<file path="src/rtl/ca_pkg.sv">
// Shared definitions for the cellular-automaton frame control slice:
// mode encodings, the two rules used by ALT mode, and the LFSR step.
package ca_pkg;

  typedef enum logic [1:0] {
    MODE_MANUAL = 2'd0,
    MODE_ALT    = 2'd1,
    MODE_CYCLE  = 2'd2,
    MODE_RANDOM = 2'd3
  } ca_mode_e;

  localparam logic [7:0]  RULE_30   = 8'd30;
  localparam logic [7:0]  RULE_110  = 8'd110;
  localparam logic [15:0] LFSR_MASK = 16'hB400;

  // One Galois step; an all-zero state is a lock-up, so it is kicked to 1.
  function automatic logic [15:0] lfsr_next(input logic [15:0] state);
    logic [15:0] nxt;
    if (state == 16'h0000) begin
      nxt = 16'h0001;
    end else begin
      nxt = {1'b0, state[15:1]} ^ (state[0] ? LFSR_MASK : 16'h0000);
    end
    return nxt;
  endfunction

endpackage

</file>
<file path="src/rtl/ca_debounce.sv">
// Reseed button conditioner: 2-FF synchroniser followed by a counter that
// only looks at the button once per frame. A new level is accepted after
// DEBOUNCE_FRAMES consecutive frame samples disagree with the stable level.
module ca_debounce #(
  parameter int unsigned DEBOUNCE_FRAMES = 3
) (
  input  logic clk,
  input  logic rst_n,
  input  logic frame_tick,
  input  logic btn_async,
  output logic btn_stable,
  output logic btn_rise
);

  localparam int CW = (DEBOUNCE_FRAMES > 1) ? $clog2(DEBOUNCE_FRAMES) : 1;
  localparam logic [CW-1:0] CNT_LAST = CW'(DEBOUNCE_FRAMES - 1);

  logic          btn_s1;
  logic          btn_s2;
  logic [CW-1:0] db_cnt;
  logic          differs;
  logic          accept;

  assign differs  = btn_s2 ^ btn_stable;
  assign accept   = frame_tick & differs & (db_cnt == CNT_LAST);
  assign btn_rise = accept & btn_s2;

  // Bring the raw pushbutton into the clock domain.
  always_ff @(posedge clk or negedge rst_n) begin
    if (!rst_n) begin
      btn_s1 <= 1'b0;
      btn_s2 <= 1'b0;
    end else begin
      btn_s1 <= btn_async;
      btn_s2 <= btn_s1;
    end
  end

  // Count consecutive disagreeing frame samples; any agreeing sample restarts the count.
  always_ff @(posedge clk or negedge rst_n) begin
    if (!rst_n) begin
      btn_stable <= 1'b0;
      db_cnt     <= '0;
    end else if (frame_tick) begin
      if (differs) begin
        if (db_cnt == CNT_LAST) begin
          btn_stable <= btn_s2;
          db_cnt     <= '0;
        end else begin
          db_cnt <= db_cnt + 1'b1;
        end
      end else begin
        db_cnt <= '0;
      end
    end
  end

endmodule

</file>
<file path="src/rtl/ca_frame_ctrl.sv">
// Per-frame control for the CA renderer: picks the Wolfram rule in one of
// four modes and raises a one-frame init strobe with a latched seed word.
// Everything visible to the renderer changes only on the leading vsync edge.
module ca_frame_ctrl
  import ca_pkg::*;
#(
  parameter int unsigned HOLD_FRAMES      = 60,
  parameter int unsigned DEBOUNCE_FRAMES  = 3,
  parameter logic [7:0]  DEFAULT_RULE     = 8'd30,
  parameter logic [15:0] LFSR_SEED        = 16'hACE1,
  parameter bit          VSYNC_ACTIVE_LOW = 1'b1,
  parameter bit          RESEED_ON_RULE   = 1'b1
) (
  input  logic        clk,
  input  logic        rst_n,
  input  logic        vsync,
  input  logic [7:0]  sw_rule,
  input  logic [1:0]  sw_mode,
  input  logic        btn_reseed,
  output logic [7:0]  rule,
  output logic        init,
  output logic [15:0] seed,
  output logic [1:0]  mode,
  output logic [11:0] frame_cnt
);

  localparam int HW = (HOLD_FRAMES > 1) ? $clog2(HOLD_FRAMES) : 1;
  localparam logic [HW-1:0] HOLD_LAST = HW'(HOLD_FRAMES - 1);

  logic [7:0]    rule_s1, rule_s2;
  logic [1:0]    mode_s1, mode_s2;
  logic          vsync_act, vsync_d, frame_tick;
  logic [15:0]   lfsr;
  logic          btn_stable, btn_rise, btn_req;

  logic [7:0]    rule_q, rule_nxt;
  ca_mode_e      mode_q, mode_nxt;
  logic [HW-1:0] hold_cnt, hold_nxt;
  logic          init_q;
  logic [15:0]   seed_q;
  logic [11:0]   frame_q;
  logic          mode_change, advance, reseed_req;

  assign vsync_act  = vsync ^ VSYNC_ACTIVE_LOW;
  assign frame_tick = vsync_act & ~vsync_d;

  // A button rise only counts when the accepted level was low going in.
  assign btn_req = btn_rise & ~btn_stable;

  ca_debounce #(
    .DEBOUNCE_FRAMES(DEBOUNCE_FRAMES)
  ) u_debounce (
    .clk        (clk),
    .rst_n      (rst_n),
    .frame_tick (frame_tick),
    .btn_async  (btn_reseed),
    .btn_stable (btn_stable),
    .btn_rise   (btn_rise)
  );

  // Synchronise the switches and remember last vsync for edge detection.
  always_ff @(posedge clk or negedge rst_n) begin
    if (!rst_n) begin
      rule_s1 <= '0;
      rule_s2 <= '0;
      mode_s1 <= '0;
      mode_s2 <= '0;
      vsync_d <= 1'b0;
    end else begin
      rule_s1 <= sw_rule;
      rule_s2 <= rule_s1;
      mode_s1 <= sw_mode;
      mode_s2 <= mode_s1;
      vsync_d <= vsync_act;
    end
  end

  // Free-running LFSR, advanced every clock so seeds differ frame to frame.
  always_ff @(posedge clk or negedge rst_n) begin
    if (!rst_n) begin
      lfsr <= LFSR_SEED;
    end else begin
      lfsr <= lfsr_next(lfsr);
    end
  end

  // Decide next rule/mode/hold; a mode change wins over a same-frame advance.
  always_comb begin
    mode_change = (mode_s2 != mode_q);
    advance     = (hold_cnt == HOLD_LAST);
    mode_nxt    = mode_q;
    hold_nxt    = advance ? '0 : hold_cnt + 1'b1;
    rule_nxt    = rule_q;
    if (mode_change) begin
      mode_nxt = ca_mode_e'(mode_s2);
      hold_nxt = '0;
      case (mode_nxt)
        MODE_MANUAL: rule_nxt = rule_s2;
        MODE_ALT:    rule_nxt = RULE_30;
        MODE_CYCLE:  rule_nxt = rule_q;
        MODE_RANDOM: rule_nxt = lfsr[7:0];
        default:     rule_nxt = rule_q;
      endcase
    end else begin
      case (mode_q)
        MODE_MANUAL: rule_nxt = rule_s2;
        MODE_ALT:    if (advance) rule_nxt = (rule_q == RULE_30) ? RULE_110 : RULE_30;
        MODE_CYCLE:  if (advance) rule_nxt = rule_q + 8'd1;
        MODE_RANDOM: if (advance) rule_nxt = lfsr[7:0];
        default:     rule_nxt = rule_q;
      endcase
    end
    reseed_req = btn_req | mode_change | (RESEED_ON_RULE && (rule_nxt != rule_q));
  end

  // Commit all renderer-facing state at the frame boundary only.
  always_ff @(posedge clk or negedge rst_n) begin
    if (!rst_n) begin
      rule_q   <= DEFAULT_RULE;
      mode_q   <= MODE_MANUAL;
      hold_cnt <= '0;
      init_q   <= 1'b1;
      seed_q   <= LFSR_SEED;
      frame_q  <= '0;
    end else if (frame_tick) begin
      rule_q   <= rule_nxt;
      mode_q   <= mode_nxt;
      hold_cnt <= hold_nxt;
      init_q   <= reseed_req;
      if (reseed_req) begin
        seed_q <= lfsr;
      end
      frame_q  <= frame_q + 12'd1;
    end
  end

  assign rule      = rule_q;
  assign mode      = mode_q;
  assign init      = init_q;
  assign seed      = seed_q;
  assign frame_cnt = frame_q;

endmodule

</file>
<file path="config.mk">
export PLATFORM = ihp-sg13g2
export DESIGN_NAME = ca_frame_ctrl
export DESIGN_NICKNAME = d
export VERILOG_FILES = /design/src/rtl/ca_pkg.sv /design/src/rtl/ca_debounce.sv /design/src/rtl/ca_frame_ctrl.sv
export SDC_FILE = /design/constraint.sdc
export NUM_CORES = 1
export LEC_CHECK = 0
export ABC_AREA = 1
export BUFFER_PORTS_ARGS = -buffer_cell sg13g2_buf_4
export CORE_MARGIN = 20
export CORE_UTILIZATION = 30
export CTS_CLUSTER_DIAMETER = 60
export CTS_CLUSTER_SIZE = 7
export DETAILED_ROUTE_END_ITERATION = 6
export HOLD_SLACK_MARGIN = 0.03
export PLACE_DENSITY = 0.54
export SLEW_MARGIN = 15
export SYNTH_ARGS = -nofsm -noshare
export SYNTH_HDL_FRONTEND = slang
export SYNTH_SLANG_ARGS = --single-unit
</file>
<file path="constraint.sdc">
create_clock -name clk -period 3.1 [get_ports clk]
set_input_delay 0.62 -clock clk [delete_from_list [all_inputs] [get_ports clk]]
set_output_delay 0.62 -clock clk [all_outputs]
set_load 0.005 [all_outputs]
</file>
# == After elaboration in Yosys (flattened, before gate mapping) ==
# Index checks and enable logic that the tools add are counted.
# totals
register_bits,87
in_bits,14
output_inout_bits,39
wordCells,62
# op_classes
addsub,4
n_eq_ne,11
mux,13
bitwise,12
n_reduce_logical,6
# ops
op,n
8-bit case mux with 4 select lines,2
16-bit 2-to-1 mux,2
8-bit 2-to-1 mux,4
16-bit logical NOT,1
15-bit by 16-bit XOR with 16-bit output,1
12-bit by 1-bit adder with 12-bit output (second input constant),1
6-bit 2-to-1 mux,2
2-bit == test (second input constant),5
8-bit by 1-bit adder with 8-bit output (second input constant),1
8-bit by 5-bit == test with 1-bit output (second input constant),1
8-bit inequality test,1
7-bit 2-to-1 mux,1
6-bit by 1-bit adder with 6-bit output (second input constant),1
6-bit == test (second input constant),1
1-bit bitwise AND,5
2-bit by 1-bit == test with 1-bit output (second input constant),2
2-bit logical NOT,2
2-bit 2-to-1 mux,2
2-bit AND reduction,2
1-bit inverter,3
3-bit AND reduction,1
2-bit by 1-bit adder with 2-bit output (second input constant),1
2-bit inequality test,1
1-bit bitwise OR,2
1-bit XOR,1

# == Depth between registers and ports, before layout ==
# depth
depth_word,9
mapped_depth,21
ltp_nobuf,19

# == Cells and area by module ==
# A second synthesis with hierarchy kept.
# unflattened
cells_unflattened,465
area_unflattened_um2,7515.2
# modules_own_cells
mod,instances,cells_each,area_each_um2,seq_area_each_um2
ca_frame_ctrl,1,442,7125.1,4017.1
ca_debounce,1,23,390.1,244.9

# == Least setup slack after synthesis ==
# Ideal clock, no wire load.
# synth_timing
path_kind,input to register
start,in vsync
end,"reg frame_q[11], in the netlist frame_cnt[11]"
setup_ns,0.122
arrival_time_ns,1.804
t_required_ns,2.978
setup_slack_ns,1.174
stages,14
n_path_buf,1
cell_sequence,nor2_2 -> buf_4 -> nand2_1 -> nor2b_1 -> nand2_1 -> nor2b_1 -> nand2_1 -> nor2b_1 -> nand2_1 -> nor2b_1 -> nand2_1 -> nor2b_1 -> nand2_1 -> xnor2_1
# synth_via
elab_chain_cells,2
# synth_lines
element,line_no,source
start: declaration,ca_frame_ctrl.sv:16,"input logic vsync,"
1-bit inverter (no source line),--,
1-bit bitwise AND,ca_frame_ctrl.sv:45,assign frame_tick = vsync_act & ~vsync_d;
end signal: assignment,ca_frame_ctrl.sv:133,frame_q <= frame_q + 12'd1;
end: declaration,ca_frame_ctrl.sv:41,logic [11:0] frame_q;
# No other way between the ends.
# A chain may end at the register's enable or synchronous reset.

# == Final worst setup path ==
# layout_timing
start,reg hold_cnt[1]
end,"reg seed_q[5], in the netlist seed[5]"
# layout_via
elab_chain_cells,7
word_cells_on_any_way,9
classes_between,2 x eq/ne; 5 x mux; 1 x bitwise; 1 x reduce/logical
# layout_lines
element,line_no,source
start: declaration,ca_frame_ctrl.sv:38,"logic [HW-1:0] hold_cnt, hold_nxt;"
start signal: assignment,ca_frame_ctrl.sv:128,hold_cnt <= hold_nxt;
6-bit == test (*),ca_frame_ctrl.sv:90,advance = (hold_cnt == HOLD_LAST);
"8-bit 2-to-1 mux, on equally long branches","ca_frame_ctrl.sv:109, ca_frame_ctrl.sv:107, ca_frame_ctrl.sv:108",
8-bit case mux with 4 select lines (*),ca_frame_ctrl.sv:105,case (mode_q)
8-bit 2-to-1 mux (*),ca_frame_ctrl.sv:94,if (mode_change) begin
8-bit inequality test (*),ca_frame_ctrl.sv:113,reseed_req = btn_req | mode_change | (RESEED_ON_RULE && (rule_nxt != rule_q));
1-bit bitwise OR (*),ca_frame_ctrl.sv:113,
2-bit AND reduction (no source line) (*),--,
end signal: assignment,ca_frame_ctrl.sv:131,seed_q <= lfsr;
end: declaration,ca_frame_ctrl.sv:40,logic [15:0] seed_q;
# Mark *: on every way between the ends. The rest lies on a longest branch, timed or not.

==> impl_metrics.ini <==
[logic_synthesis]
ys_seq_elements = 87
synthCells = 459
synth-warning-count = 1
synth_top_area_share_pct = 57.2
ys_types = 26
synth_compound_area_share_pct = 6.13
synthTopCellsByArea = dfrbpq_1 57%, nand2_1 11%, nand3_1 4.7%
synth_xor_area_share_pct = 3.89
synth.largest_area_cell = dfrbpq_1
muxShareOfSynthArea_pct = 0
synth-seq-area-share_pct = 57.2
synth_fp_nets = 473
synth-simple-area-share_pct = 27.0
syn_area_per_cell_um2 = 16.2
synth_area_um2 = 7450
synth_comb_area_leader = simple AND/OR/NAND/NOR gates

[cts]
post_cts_resized = 0
htree_levels = 4
cts_tree = built
path_clk_slew_ns = 0.03
cts_buffers = 17
cts_setup_buffers = 0
clockRootBuffer = buf_8
clock_latency_ns = 0.29
cts_hold_buf = 0
clockBufferDepth = 2
numClockSinks = 87

[timing]
fin_crit_ns = 2.23
worstMarginPinSlew_ns = 0.375
finalMaxSlewViolations = 0
finalCritPeriodShare_pct = 71.9
tns_ns = 0
finalHoldViolations = 0
final-setup-viol-count = 0
drv_fanout = 1
fmax_mhz = 449
max_slew_margin_pct = 85.0
rsz0062_at_grt = no
skew_ns = 0.00459

[worst_setup_path]
critPathBufInv = 3
crit_top_cell = nand2_1
worstPathRequired_ns = 3.28
ff2ff_setup_slack_ns = 0.87
max_stage_delay_ns = 0.22
crit_family = simple AND/OR/NAND/NOR gates
crit_path_start_kind = register
critPathArrivalTime_ns = 2.40
slowest_stage = buf_1
crit_path_end_kind = register
path_max_fanout = 8
crit_type = reg2reg
crit_chain = nand3_1 -> nor2_2 -> buf_1 -> nand2_2 -> nor2b_2 -> nand2b_1 -> nand3_1 -> nand2_1 -> nand2_1 -> nand2_1 -> nand2_1 -> nor2_1 -> nand3_1 -> nand2_2 -> buf_1 -> buf_1 -> nand2_1 -> nand2_1

[floorplanning]
nWellTaps = 0
fp.dieArea_um2 = 39100
fp.dieH_um = 198
rows = 40
initial_utilization_pct = 31.3
core_region_area_um2 = 23800
io_pins = 53
fp.dieW_um = 198

[status]
violations = fanout limit
status = complete, but fails checks

[min_path]
hp-class = reg2reg

[final_layout]
multi_input_area_um2 = 2760
drive_above_1_share_pct = 16.6
synthToLayoutAreaGrowth_pct = 21.5
antenna_cells = 0
nFillCells = 1521
final_nets = 562
seqCellArea_um2 = 4260

[placement]
post-dp-hpwl_um = 10700
portBuffers = 52
globalplace.congestion = 0.518

[job]
max_cap_violations = 0

[drt]
detail_route.wl_per_cell_um = 24.2
drt_iter0_markers = 119
drt-total-wl_um = 13400
vias = 3189
ant_nets = 0
post_drt_via_cell_ratio = 5.75
first_pass_iters = 4
drc = 0

[global_route]
antenna_found_initial = 0
grt_max_degree = 17
gr-total-overflow = 0
track_usage_pct = 4.83
grt_first_pass_wirelength_um = 21500
grt_pass1_vias = 3329

[power]
peakVddDrop_mv = 4.61
p_per_area_nw_per_um2 = 363
total_power_w = 0.00329
p_leak_nw = 971
[cell usage after synthesis, drive strengths merged]
cell / n
a21oi: 23
o21ai: 20
nand2: 129
inv: 46
nand2b: 6
nor3: 8
a21o: 3
nor4: 3
buf: 13
xnor2: 12
and3: 1
xor2: 8
nor2b: 11
nor2: 41
and2: 1
nand4: 6
nand3: 39
dfrbpq: 87
a221oi: 2
[worst register-to-register path: stages, from the launching register on]
cell and delay [ns]:
dfrbpq_1 0.20, nand3_1 0.13, nor2_2 0.09, buf_1 0.19, nand2_2 0.10, nor2b_2 0.10
nand2b_1 0.10, nand3_1 0.07, nand2_1 0.06, nand2_1 0.07, nand2_1 0.05, nand2_1 0.05
nor2_1 0.10, nand3_1 0.19, nand2_2 0.07, buf_1 0.21, buf_1 0.22, nand2_1 0.09
nand2_1 0.04
[final timing paths]
kind / from / to / cells after the start
hold / removal: mode_s1[1] / mode_s2[1] / 0
setup reg to reg: hold_cnt[1] / seed[5] / 18
setup / recovery: hold_cnt[1] / seed[5] / 18
hold reg to reg: mode_s1[1] / mode_s2[1] / 0
min in group asynchronous: rst_n / rule[2] / 2
max in group asynchronous: rst_n / mode[0] / 4
[through the flow]
stage | utilization [%] | setup WS (ns) | hold WS, ns | cell area, µm² | std cells
after floorplan | - | 1.17 | 0.184 | 7450 | 459
after global placement | 34.7 | 0.851 | 0.184 | 8260 | 529
after CTS | 38.0 | 0.862 | 0.191 | 9050 | 555
after global routing | 38.0 | 0.575 | 0.195 | 9050 | 555
after detailed placement | 34.7 | 0.826 | 0.184 | 8260 | 529
final | 38.0 | 0.872 | 0.192 | 9050 | 555
[state kept, by name, indices dropped and copies added (netlist names)]
name,flops
hold_cnt,6
u_debounce.btn_s2,1
vsync_d,1
mode,2
mode_s2,2
seed,16
u_debounce.btn_stable,1
rule,8
init,1
mode_s1,2
u_debounce.btn_s1,1
rule_s1,8
u_debounce.db_cnt,2
lfsr,16
rule_s2,8
frame_cnt,12
[power by group]
part	switching, W	internal (W)
Clock	0.000344	0.000780
Combinational	0.000209	0.000207
Sequential	0.0000827	0.00166
[cell usage in the layout, fill, tap and decap left out, drive strengths merged, types with 2 or more instances in the layout]
master	count
a221oi	2
xor2	8
nand2b	6
inv	55
nor4	3
a21oi	23
nor3	8
o21ai	20
nand2	129
buf	100
a21o	3
xnor2	12
nand3	39
nor2	41
nand4	6
dfrbpq	87
nor2b	11
[metal layers]
| metal | track usage, % | wire, µm | up-vias |
|---|---|---|---|
| Metal1 | - | - | 1730 |
| Metal2 | 11.1 | 6670 | 1411 |
| Metal3 | 8.44 | 6540 | 46 |
| Metal4 | 0 | 213 | 2 |
| Metal5 | 0 | 26 | - |
[logic make-up (layout without fill, tap and decap cells)]
logic type | after synthesis | after routing
AND/OR/NAND/NOR | 245 | 245
flip-flops | 87 | 87
buffers and inverters | 59 | 155
AO/OA/AOI/OAI | 48 | 48
XOR/XNOR | 20 | 20
[cell type report]
| type | count | share of cell area [%] |
|---|---|---|
| Sequential cell | 87 | 47.1 |
| Inverter | 46 | 2.79 |
| Clock inverter | 9 | 0.541 |
| Timing Repair Buffer | 83 | 10.8 |
| Multi-Input combinational cell | 313 | 30.5 |
| Clock buffer | 17 | 8.28 |
Power figures use the tool's default switching activity.
